`config.mk`:
```
export PLATFORM = asap7
export DESIGN_NAME = alu_shift_seq
export DESIGN_NICKNAME = d
export VERILOG_FILES = /design/src/rtl/alu_shift_seq.sv
export SDC_FILE = /design/constraint.sdc
export NUM_CORES = 1
export LEC_CHECK = 0
export ABC_AREA = 1
export BUFFER_PORTS_ARGS = -buffer_cell BUFx2_ASAP7_75t_R
export CORE_AREA = 1.2 1.2 11.1 11.3
export CORNER = BC
export CTS_CLUSTER_SIZE = 8
export DETAILED_ROUTE_END_ITERATION = 10
export DIE_AREA = 0 0 12.3 12.5
export PLACE_DENSITY = 0.56
export REMOVE_ABC_BUFFERS = 1
export SKIP_LAST_GASP = 1
export SLEW_MARGIN = 40
export SYNTH_ARGS = -nofsm -noshare
export SYNTH_HDL_FRONTEND = slang
export SYNTH_SLANG_ARGS = --single-unit
```
`constraint.sdc`:
```
# times in ps, capacitances in fF
create_clock -name clk -period 180 [get_ports clk]
set_clock_uncertainty 10 [all_clocks]
set_input_delay 27 -clock clk [delete_from_list [all_inputs] [get_ports clk]]
set_output_delay 27 -clock clk [all_outputs]
set_load 5 [all_outputs]
```
`src/rtl/alu_shift_seq.sv`:
```
// alu_shift_seq: sequences a single-operand rotate/shift through an external
// 8-bit ALU. A request is captured in IDLE. The operand is shifted into the
// ALU latches in LOAD, and the shifter carry-out is captured at the same time.
// The ALU result and zero flag are captured in EXEC. The response is then held
// in DONE until the consumer takes it. A reserved opcode skips the ALU
// entirely and returns an error response that echoes the operand.
//
// Ports
//   clk, reset_n              clock, asynchronous active-low reset
//   req_valid/req_ready       request handshake (ready only in IDLE)
//   req_op[2:0]               0=RLC 1=RRC 2=RL 3=RR 4=SLA 5=SRA 6=SRL 7=reserved
//   req_data[7:0], req_cy     operand and carry-in
//   alu_op, alu_si, alu_sh    operand bus, shift-in bit, shift dir (1=L, 2=R)
//   alu_oe, alu_la, alu_lb    output select (1=shifter, 2=result), latch loads
//   alu_mode, alu_l, alu_h    {r,s,v,ne,ci} mode, low/high nibble phase
//   alu_shift_dbl             shifter carry-out
//   alu_result, alu_zero      ALU result and zero flag
//   rsp_valid/rsp_ready       response handshake (valid only in DONE)
//   rsp_data, rsp_z, rsp_cy, rsp_err   response payload
module alu_shift_seq (
  input  logic       clk,
  input  logic       reset_n,
  input  logic       req_valid,
  output logic       req_ready,
  input  logic [2:0] req_op,
  input  logic [7:0] req_data,
  input  logic       req_cy,
  output logic [7:0] alu_op,
  output logic       alu_si,
  output logic [1:0] alu_sh,
  output logic [1:0] alu_oe,
  output logic       alu_la,
  output logic       alu_lb,
  output logic [4:0] alu_mode,
  output logic       alu_l,
  output logic       alu_h,
  input  logic       alu_shift_dbl,
  input  logic [7:0] alu_result,
  input  logic       alu_zero,
  output logic       rsp_valid,
  input  logic       rsp_ready,
  output logic [7:0] rsp_data,
  output logic       rsp_z,
  output logic       rsp_cy,
  output logic       rsp_err
);

  typedef enum logic [1:0] {
    S_IDLE,
    S_LOAD,
    S_EXEC,
    S_DONE
  } state_t;

  typedef enum logic [2:0] {
    OP_RLC = 3'd0,
    OP_RRC = 3'd1,
    OP_RL  = 3'd2,
    OP_RR  = 3'd3,
    OP_SLA = 3'd4,
    OP_SRA = 3'd5,
    OP_SRL = 3'd6,
    OP_RSV = 3'd7
  } op_t;

  localparam logic [4:0] MODE_SHIFT = 5'b11100;
  localparam logic [1:0] SH_NONE    = 2'd0;
  localparam logic [1:0] SH_LEFT    = 2'd1;
  localparam logic [1:0] SH_RIGHT   = 2'd2;
  localparam logic [1:0] OE_SHIFTER = 2'd1;
  localparam logic [1:0] OE_RESULT  = 2'd2;

  state_t     state_q, state_d;
  op_t        op_q, op_d;
  logic [7:0] opnd_q, opnd_d;
  logic       cyin_q, cyin_d;
  logic [7:0] data_q, data_d;
  logic       z_q, z_d;
  logic       cy_q, cy_d;
  logic       err_q, err_d;

  // Shift direction and shift-in bit depend only on the captured request.
  logic [1:0] sh_dir;
  logic       sh_in;

  always_comb begin
    sh_dir = SH_NONE;
    sh_in  = 1'b0;
    case (op_q)
      OP_RLC: begin sh_dir = SH_LEFT;  sh_in = opnd_q[7]; end
      OP_RRC: begin sh_dir = SH_RIGHT; sh_in = opnd_q[0]; end
      OP_RL:  begin sh_dir = SH_LEFT;  sh_in = cyin_q;    end
      OP_RR:  begin sh_dir = SH_RIGHT; sh_in = cyin_q;    end
      OP_SLA: begin sh_dir = SH_LEFT;  sh_in = 1'b0;      end
      OP_SRA: begin sh_dir = SH_RIGHT; sh_in = opnd_q[7]; end
      OP_SRL: begin sh_dir = SH_RIGHT; sh_in = 1'b0;      end
      default: begin sh_dir = SH_NONE; sh_in = 1'b0;      end
    endcase
  end

  always_comb begin
    state_d  = state_q;
    op_d     = op_q;
    opnd_d   = opnd_q;
    cyin_d   = cyin_q;
    data_d   = data_q;
    z_d      = z_q;
    cy_d     = cy_q;
    err_d    = err_q;

    alu_op   = '0;
    alu_si   = 1'b0;
    alu_sh   = SH_NONE;
    alu_oe   = '0;
    alu_la   = 1'b0;
    alu_lb   = 1'b0;
    alu_mode = '0;
    alu_l    = 1'b0;
    alu_h    = 1'b0;

    case (state_q)
      S_IDLE: begin
        if (req_valid) begin
          op_d   = op_t'(req_op);
          opnd_d = req_data;
          cyin_d = req_cy;
          if (op_t'(req_op) == OP_RSV) begin
            // Reserved opcode: the response is complete at acceptance.
            data_d  = req_data;
            cy_d    = req_cy;
            z_d     = 1'b0;
            err_d   = 1'b1;
            state_d = S_DONE;
          end else begin
            err_d   = 1'b0;
            state_d = S_LOAD;
          end
        end
      end
      S_LOAD: begin
        alu_op   = opnd_q;
        alu_si   = sh_in;
        alu_sh   = sh_dir;
        alu_oe   = OE_SHIFTER;
        alu_la   = 1'b1;
        alu_lb   = 1'b1;
        alu_mode = MODE_SHIFT;
        alu_l    = 1'b1;
        cy_d     = alu_shift_dbl;
        state_d  = S_EXEC;
      end
      S_EXEC: begin
        alu_oe   = OE_RESULT;
        alu_mode = MODE_SHIFT;
        alu_h    = 1'b1;
        data_d   = alu_result;
        z_d      = alu_zero;
        state_d  = S_DONE;
      end
      S_DONE: begin
        if (rsp_ready) begin
          state_d = S_IDLE;
        end
      end
      default: state_d = S_IDLE;
    endcase
  end

  always_ff @(posedge clk or negedge reset_n) begin
    if (!reset_n) begin
      state_q <= S_IDLE;
      op_q    <= OP_RLC;
      opnd_q  <= '0;
      cyin_q  <= 1'b0;
      data_q  <= '0;
      z_q     <= 1'b0;
      cy_q    <= 1'b0;
      err_q   <= 1'b0;
    end else begin
      state_q <= state_d;
      op_q    <= op_d;
      opnd_q  <= opnd_d;
      cyin_q  <= cyin_d;
      data_q  <= data_d;
      z_q     <= z_d;
      cy_q    <= cy_d;
      err_q   <= err_d;
    end
  end

  assign req_ready = (state_q == S_IDLE);
  assign rsp_valid = (state_q == S_DONE);
  assign rsp_data  = data_q;
  assign rsp_z     = z_q;
  assign rsp_cy    = cy_q;
  assign rsp_err   = err_q;

endmodule

```
==> impl_metrics.toml, run 1 <==
[global_routing]
m2_usage = 0.116
grt_max_degree = 16
grtUsagem4 = 0.0248
grt_usage = 0.0465
grtUsagem3 = 0.0808
grt_overflow = 0
grt_pass1_vias = 1887
grt_pass1_wl_um = 926
busiest_layer = "M2"

[detailed_routing]
ant_nets = 0
vias = 1916
first_pass_iters = 2
wl_per_cell_um = 1.57
drc = 0
wl_um = 592
routed_via_density = 5.10
drt-initial-drc-count = 14

[sta]
setup_slack_ps = -21.3
max_slew_margin = 0.845
fmax_mhz = 4970
tightest_slew_ps = 49.5
fin_crit_sh = 1.12
fin_tns_setup_ps = -560
post-route-min-period_ps = 201
final-hold-violation-count = 0
slew_viol_final = 0
setup_viol = 44
rsz0062_at_grt = "true"

[logic_synthesis]
syn-cell-area_um2 = 23.9
synth_seq_cells = 25
seq_area_frac_synth = 0.397
yosysWarnings = 1
syn_avg_cell_area_um2 = 0.130
synth.distinct_cells = 25
synthCells = 184

[outcome]
violations = "negative setup slack"
status = "complete, but fails checks"

[floorplanning]
die-area_um2 = 154
die_w_um = 12.3
die_h_um = 12.5
initial_core_util = 0.250
io_pins = 61
std_cell_rows = 36
core_area_um2 = 95.5

[placement]
io_buffer_count = 58
dpl-instance-area_um2 = 31.1
gp_congestion = 0.540
hpwlAfterDp_um = 438

[critical_path]
r2r_slack_ps = -13
worstSetupPathType = "reg -> out"
crit_fanout = 7
cp-end-kind = "output pin"
crit_path_start_kind = "register"
cp.arrival_ps = 164
required_ps = 143

[clock_tree]
numCtsBuffers = 3
cts.path.max_buffers = 2
cts-root-buf = "BUFx2"
cts_tree = "done"
cts_sinks = 25
clk_pin_slew_ps = 34
clock_latency_ps = 38
h-tree-depth = 1

[final_layout]
drive_gt1_frac = 0.470
antenna_cells = 0
stdcell_area_um2 = 35.7
area_growth_pct = 49.6
num-nets-final = 331

[power_and_ir_drop]
p_leak_nw = 20.2
power.density_mw_per_mm2 = 53900
power_w = 0.00193
vdd.ir_drop.worst_mv = 13.9

[run]
cap_violations = 0

[hold_path]
hold_path_class = "in -> reg"
## routing by layer
layer,part of all wire,wire (µm),vias up
M1,-,-,765
M2,0.45,267,1045
M3,0.42,248,92
M4,0.11,64,14
M5,0.019,11,0
M6,0,0,0
M7,0,0,-
## final timing paths
check,to,cells past startpoint,start
min,rsp_data[6]$_DFFE_PN0P_,5,alu_result[6]
min reg2reg,rsp_z$_DFFE_PN0P_,1,rsp_z$_DFFE_PN0P_
max reg2reg,opnd_q[4]$_DFFE_PN0P_,8,state_q[1]$_DFFE_PN0P_
max,alu_op[3],5,state_q[0]$_DFFE_PN0P_
max in group asynchronous,opnd_q[3]$_DFFE_PN0P_,5,reset_n
min in group asynchronous,state_q[1]$_DFFE_PN0P_,4,reset_n
## through the flow
step	worst slack, ps	cells	hold slack (ps)	util
3_3_place_gp	8.69	337	28.3	0.326
5_1_grt	-27.3	376	1.31	0.374
4_1_cts	-21.1	372	1.35	0.364
6_report	-21.3	376	1.95	0.374
3_5_place_dp	8.34	337	28.5	0.326
2_1_floorplan	-41.5	193	0.0965	-
## flip-flops by register name (all words and copies together), names as in the netlist
signal	flops
state_q	2
rsp_data	8
opnd_q	8
op_q	3
rsp_z	1
rsp_err	1
cyin_q	1
rsp_cy	1
## kinds of logic (layout without fill, tap and decap cells)
family | Yosys count | count (layout) | share of synthesized area
buf+inv | 34 | 129 | 0.107
compound gates | 34 | 34 | 0.156
other cells | 2 | 27 | 0.00366
flops | 25 | 25 | 0.397
simple gates | 89 | 89 | 0.336
## placed cells by master, fill, tap and decap left out, drive strengths merged
cell type / n
OR3: 1
TIEHI: 25
OR2: 1
AND2: 2
NAND2: 70
NOR2: 13
BUF: 110
AO21: 2
TIELO: 2
DFFASRHQN: 25
OAI21: 15
AND3: 1
NAND3: 1
OA21: 13
AOI21: 4
INV: 19
## where the power goes
| group | total (W) | leakage, nW | internal (W) | switching, W |
|---|---|---|---|---|
| logic | 0.00139 | 17.1 | 0.000604 | 0.000788 |
| registers | 0.000436 | 2.97 | 0.000358 | 0.0000776 |
| clock network | 0.0000977 | 0.196 | 0.0000270 | 0.0000708 |
## timing repair
| action | in CTS | in global routing |
|---|---|---|
| hold endpoints to repair | 40 | 0 |
| gates resized for setup | 33 | 18 |
| pin swaps | 2 | 6 |
| hold buffers | 20 | 0 |
| endpoints found under the setup margin | 22 | 45 |
| cloned | 0 | 3 |
| setup buffers | 11 | 1 |
## Yosys cell counts (all sizes together)
cell type / instances / share of area
NAND2: 70 / 0.26
DFFASRHQN: 25 / 0.40
INV: 18 / 0.037
BUF: 16 / 0.070
OAI21: 15 / 0.073
NOR2: 13 / 0.050
OA21: 13 / 0.056
AOI21: 4 / 0.020
AND2: 2 / 0.0073
AO21: 2 / 0.0073
AND3: 1 / 0.0037
NAND3: 1 / 0.0067
OR2: 1 / 0.0037
OR3: 1 / 0.0037
TIEHI: 1 / 0.0018
TIELO: 1 / 0.0018
## area by class of cell
cell class,instances,area [µm²]
tie,27,1.18
fill,493,59.8
tap,72,2.10
timing repair buffer,107,9.43
inverter,18,0.889
sequential,25,9.48
multi-input combinational,123,12.3
clock inverter,1,0.0875
clock buffer,3,0.219
## worst max-delay path: stages, from the launching register on
cell and delay, ps:
DFFASRHQNx1 54, INVx2 11, NAND2x2 15, BUFx6f 18, NOR2x1 8, BUFx3 19
Power figures use the tool's default switching activity.
==> run 2, diff against run 1 <==
--- a/config.mk
+++ b/config.mk
@@ -12,6 +12,7 @@
 export CTS_CLUSTER_SIZE = 8
 export DETAILED_ROUTE_END_ITERATION = 10
 export DIE_AREA = 0 0 12.3 12.5
+export HOLD_SLACK_MARGIN = 6.0
 export PLACE_DENSITY = 0.56
 export REMOVE_ABC_BUFFERS = 1
 export SKIP_LAST_GASP = 1
==> run 2 against run 1 <==
Compared with the run above: the run still ends with negative setup slack unresolved; non-clock buffer count grew 19; critical path depth unchanged; setup slack got worse by 0.20 ps; total power grew 0.56%; fmax shrank 0.10%; sequential share of layout area decreased by 0.99 points; critical path type unchanged; largest cell class unchanged.
==> impl_metrics.toml, run 2 (synthesized netlist as in run 1, its figures left out) <==
[outcome]
status = "complete, but fails checks"
violations = "negative setup slack"

[sta]
tightest_slew_ps = 83.6
max_slew_margin = 0.739
setup_slack_ps = -21.5
rsz0062_at_grt = "true"
hold_slack_ps = 7.57
post-route-min-period_ps = 201
fin_crit_sh = 1.12
slew_viol_final = 0
fin_tns_setup_ps = -553
setup_viol = 44
fmax_mhz = 4960
final-hold-violation-count = 0

[floorplanning]
die-area_um2 = 154
die_w_um = 12.3
initial_core_util = 0.250
std_cell_rows = 36
io_pins = 61
die_h_um = 12.5
core_area_um2 = 95.5

[final_layout]
antenna_cells = 0
fill_cells = 485
mostFrequentLayoutCell = "BUFx2"
multiInputGateArea_um2 = 12.3
drive_gt1_frac = 0.502
regArea_um2 = 9.48
layout_common_cells = "BUFx2, NAND2x1, BUFx3"
area_growth_pct = 55.4
num-nets-final = 350
final_cells = 395

[power_and_ir_drop]
p_leak_nw = 21.1
clockPowerShare = 0.050
p_int_w = 0.000996
power.density_mw_per_mm2 = 52200
p_switching_w = 0.000940
vdd.ir_drop.worst_mv = 13.9
p_comb_frac = 0.724
p_seq_frac = 0.225
swShare = 0.485

[clock_tree]
numCtsBuffers = 3
cts_sinks = 25
cts.path.max_buffers = 2
cts_tree = "done"
clock_latency_ps = 37
clk_pin_slew_ps = 34
cts-root-buf = "BUFx2"
h-tree-depth = 1

[hold_path]
hold_path_class = "in -> reg"
hold_path_depth = 3

[detailed_routing]
m4WireLength_um = 66
ant_nets = 0
wl_m3_um = 257
wl_per_cell_um = 1.53
wl_m2_um = 269
routed_via_density = 5.11
vias = 2018
drt-initial-drc-count = 34
wl_um = 606
drc = 0
first_pass_iters = 2

[critical_path]
cp.arrival_ps = 165
ff2ff_path_depth = 8
crit_fanout = 7
cp-end-kind = "output pin"
crit_path_start_kind = "register"
worstSetupPathType = "reg -> out"
required_ps = 143

[global_routing]
grt_overflow = 0
grt_usage = 0.0476
grt_pass1_wl_um = 954
grt_max_degree = 26
grt_pass1_vias = 1973

[placement]
hpwlAfterDp_um = 438
gp_congestion = 0.540
io_buffer_count = 58
dp.cells = 337

[run]
cap_violations = 0
run 2: cell count changes in the layout (fill, tap and decap cells not counted), sizes merged:
cell,before,now
BUF,110,129
run 2: power by group through the flow:
stage          Clock [W]  Sequential, W  Combinational (W)
5_1_grt         0.000105       0.000443            0.00146
4_1_cts         0.000101       0.000429            0.00135
3_3_place_gp           0       0.000437            0.00118
6_report       0.0000976       0.000436            0.00140
2_1_floorplan          0       0.000456           0.000819
3_5_place_dp           0       0.000436            0.00118
run 2: area by class of cell:
class | instances | area share
inverters | 18 | 0.0240
multi-input cells | 123 | 0.332
tie cells | 27 | 0.0318
well taps | 72 | 0.0566
flip-flops and latches | 25 | 0.255
clock inverters | 1 | 0.00236
clock buffers | 3 | 0.00589
repair buffers | 126 | 0.292
run 2: per-layer routing:
layer  part of all wire  vias up  track usage
M1                    -      803            -
M2                 0.44     1088        0.120
M3                 0.42      113       0.0842
M4                 0.11       14       0.0224
M5                0.020        0      0.00656
M6                    0        0            0
M7                    0        -            0
run 2: final timing paths:
kind	slack [ps]	end	from
max	-21	alu_op[3]	state_q[0]$_DFFE_PN0P_
min in group asynchronous	8	op_q[2]$_DFFE_PN0P_	reset_n
max reg2reg	-12	opnd_q[4]$_DFFE_PN0P_	state_q[1]$_DFFE_PN0P_
min reg2reg	30	rsp_z$_DFFE_PN0P_	rsp_z$_DFFE_PN0P_
max in group asynchronous	130	state_q[1]$_DFFE_PN0P_	reset_n
min	8	op_q[0]$_DFFE_PN0P_	req_op[0]
run 2: repair_timing:
| action | in CTS | in global routing |
|---|---|---|
| gates resized for setup | 33 | 18 |
| endpoints found under the hold margin | 49 | 0 |
| gates cloned | 0 | 3 |
| setup buffers | 11 | 1 |
| setup endpoints to repair | 22 | 45 |
| pin swaps | 2 | 5 |
| hold buffers | 39 | 0 |
run 2: worst max-delay path, stage by stage, from the launching register on:
cell	delay (ps)
DFFASRHQNx1	53
INVx2	11
NAND2x2	15
BUFx6f	18
NOR2x1	8
BUFx3	19
run 2: metrics by stage:
stage,instance area (µm²),util,setup WS (ps),total power (W)
6_report,37.1,0.388,-21.5,0.00194
5_1_grt,37.1,0.388,-27.3,0.00201
3_3_place_gp,31.1,0.326,8.69,0.00161
2_1_floorplan,23.3,-,-41.5,0.00128
4_1_cts,36.2,0.379,-21.1,0.00188
3_5_place_dp,31.1,0.326,8.34,0.00161
==> run 3, diff against run 2 <==
--- a/config.mk
+++ b/config.mk
@@ -5,15 +5,14 @@
 export SDC_FILE = /design/constraint.sdc
 export NUM_CORES = 1
 export LEC_CHECK = 0
-export ABC_AREA = 1
 export BUFFER_PORTS_ARGS = -buffer_cell BUFx2_ASAP7_75t_R
-export CORE_AREA = 1.2 1.2 11.1 11.3
+export CORE_AREA = 1.2 1.2 8.3 8.5
 export CORNER = BC
 export CTS_CLUSTER_SIZE = 8
 export DETAILED_ROUTE_END_ITERATION = 10
-export DIE_AREA = 0 0 12.3 12.5
+export DIE_AREA = 0 0 9.5 9.7
 export HOLD_SLACK_MARGIN = 6.0
-export PLACE_DENSITY = 0.56
+export PLACE_DENSITY = 0.79
 export REMOVE_ABC_BUFFERS = 1
 export SKIP_LAST_GASP = 1
 export SLEW_MARGIN = 40
==> run 3 against run 2 <==
Compared with the run above: the flow still finishes with violations (negative setup slack); sequential share of layout area is 3.0 points higher; first-iteration DRC count is 24% lower; non-clock buffer count is 3 lower; highest routed layer unchanged; sequential cell count stayed put; register-to-register slack better by 11 ps; core utilization is 29 points higher; critical endpoint is now alu_si; design area is 11% lower.
==> impl_metrics.toml, run 3 <==
[detailed_routing]
wl_per_cell_um = 1.59
routed_via_density = 5.59
drt-initial-drc-count = 26
first_pass_iters = 4
drc = 0
ant_nets = 0
wl_um = 530
vias = 1863

[outcome]
violations = "negative setup slack"
status = "complete, but fails checks"

[logic_synthesis]
synth_top_cell_area_share = 0.466
syn-cell-area_um2 = 20.3
async_flop_share = 1.00
synth.most_common_cell = "DFFASRHQNx1"
synth_commonest_cells = "DFFASRHQNx1, NOR2x1, AO21x1, INVx1, AND3x1"
syn_avg_cell_area_um2 = 0.139
seq_area_frac_synth = 0.466
synthCells = 146
synth_seq_cells = 25
synth.distinct_cells = 27
synth.area.top_cells = "DFFASRHQNx1, NOR2x1, AO21x1"
yosysWarnings = 1
yosys.area.top_type = "DFFASRHQNx1"
ys.flop_type = "DFFASRHQNx1"

[critical_path]
worstSetupPathType = "reg -> out"
cpLargestDelayFamily = "flip-flops"
required_ps = 143
crit_path_start_kind = "register"
slowest_stage = "DFFASRHQNx1"
r2r_slack_ps = -1
cp.arrival_ps = 171
cpPeakStageDelay_ps = 52
crit_fanout = 3
cp-end-kind = "output pin"
path_buf_inv = 1
crit_chain = "XOR2x2, OR3x1, AND3x1, NOR2x1, BUFx3"

[power_and_ir_drop]
p_int_w = 0.000992
clockPowerShare = 0.074
vdd.ir_drop.worst_mv = 10.9
p_seq_frac = 0.255
p_switching_w = 0.000687
p_leak_nw = 17.8
power.density_mw_per_mm2 = 50600
swShare = 0.409
p_comb_frac = 0.671

[floorplanning]
io_pins = 61
die-area_um2 = 92.2
initial_core_util = 0.412
die_h_um = 9.70
core_area_um2 = 49.3
std_cell_rows = 26
die_w_um = 9.50

[sta]
hold_slack_ps = 6.67
max_slew_margin = 0.745
setup_slack_ps = -28.0
slew_viol_final = 0
fin_tns_setup_ps = -406
setup_viol = 23
final-hold-violation-count = 0
fmax_mhz = 4810
rsz0062_at_grt = "true"
post-route-min-period_ps = 208
tightest_slew_ps = 81.5
fin_crit_sh = 1.16

[clock_tree]
numCtsBuffers = 3
cts.path.max_buffers = 2
h-tree-depth = 1
clk_pin_slew_ps = 32
clock_latency_ps = 37
cts-root-buf = "BUFx2"
cts_sinks = 25
cts_tree = "done"

[run]
cap_violations = 0

[global_routing]
grt_max_degree = 27
grt_overflow = 0
grtUsagem4 = 0.0210
grt_usage = 0.0670
grtUsagem3 = 0.133
grt_pass1_vias = 1804
grt_pass1_wl_um = 799
m2_usage = 0.133
busiest_layer = "M3"

[placement]
gp_congestion = 0.497
pre_cts_ws_ps = 11.1
io_buffer_count = 58
hpwlAfterDp_um = 348
dp.cells = 274

[hold_path]
hold_path_class = "in -> async"

[final_layout]
final_util = 0.674
num-nets-final = 308
area_growth_pct = 63.3
drive_gt1_frac = 0.527
final_cells = 333
layout_common_cells = "BUFx2, DFFASRHQNx1, TIEHIx1"
mostFrequentLayoutCell = "BUFx2"
antenna_cells = 0
==> run 3: cell types whose count changed after synthesis, moves of 4 or more <==
| cell | previous run | this run |
|---|---|---|
| AOI21x1 | 4 | 0 |
| NOR2x1 | 12 | 24 |
| AO21x1 | 2 | 16 |
| AO21x2 | 0 | 7 |
| AND3x1 | 1 | 14 |
| AO22x1 | 0 | 5 |
| OAI21x1 | 15 | 2 |
| OA21x2 | 13 | 1 |
| NAND2x1 | 68 | 2 |
==> run 3: stage by stage <==
stage,area (µm²),total power (W)
floorplan,19.7,0.00103
global placement,26.4,0.00127
detailed placement,26.4,0.00128
CTS,31.5,0.00157
global route,33.2,0.00173
finish,33.2,0.00168
==> run 3: kinds of logic (layout without fill, tap and decap cells) <==
kind of cell / count (synthesis) / after routing / synth area share
AND/OR/NAND/NOR: 48 / 48 / 0.208
AO/OA/AOI/OAI: 37 / 37 / 0.195
buffers and inverters: 33 / 143 / 0.118
flip-flops: 25 / 25 / 0.466
other: 2 / 27 / 0.00430
XOR/XNOR: 1 / 1 / 0.00789
==> run 3: final cells by class <==
type / instances / area [µm²]
well taps: 52 / 1.52
fillers: 288 / 16.1
inverters: 16 / 0.729
repair buffers: 123 / 11.1
tie cells: 27 / 1.18
multi-input cells: 86 / 8.79
clock buffers: 4 / 0.452
flip-flops and latches: 25 / 9.48
==> run 3: power by group through the flow <==
stage          logic [W]  registers, W  clock network [W]
2_1_floorplan   0.000566      0.000463                  0
3_3_place_gp    0.000843      0.000431                  0
3_5_place_dp    0.000848      0.000434                  0
4_1_cts          0.00101      0.000429           0.000126
5_1_grt          0.00117      0.000435           0.000132
6_report         0.00113      0.000429           0.000125
==> run 3: path summary, 6_finish.rpt <==
| path | to | cells after the start | startpoint |
|---|---|---|---|
| hold / removal | rsp_err$_DFFE_PN0P_ | 3 | reset_n |
| setup / recovery | alu_si | 5 | op_q[2]$_DFFE_PN0P_ |
| min in group clk | rsp_data[7]$_DFFE_PN0P_ | 4 | alu_result[7] |
| setup reg to reg | opnd_q[4]$_DFFE_PN0P_ | 6 | state_q[1]$_DFFE_PN0P_ |
| max in group asynchronous | opnd_q[2]$_DFFE_PN0P_ | 3 | reset_n |
| hold reg to reg | rsp_z$_DFFE_PN0P_ | 2 | rsp_z$_DFFE_PN0P_ |
==> run 3: per-layer routing <==
metal  wire (µm)  part of all wire
M2           183              0.35
M3           271              0.51
M4            32             0.060
M5            42             0.079
M6             0                 0
M7             0                 0
==> run 3: timing repair <==
action	in CTS	in global routing
pin swaps	5	4
hold buffers	42	0
endpoints found under the setup margin	22	35
setup buffers	6	4
endpoints found under the hold margin	49	0
gates resized for setup	39	25
gates cloned	0	4
==> run 3: worst reg2reg max path, stage delays in order (launching register included) <==
cell and delay [ps]:
DFFASRHQNx1 53, BUFx3 20, BUFx3 19, AND3x4 28, BUFx12f 17, NOR2x1 9, AO21x2 13
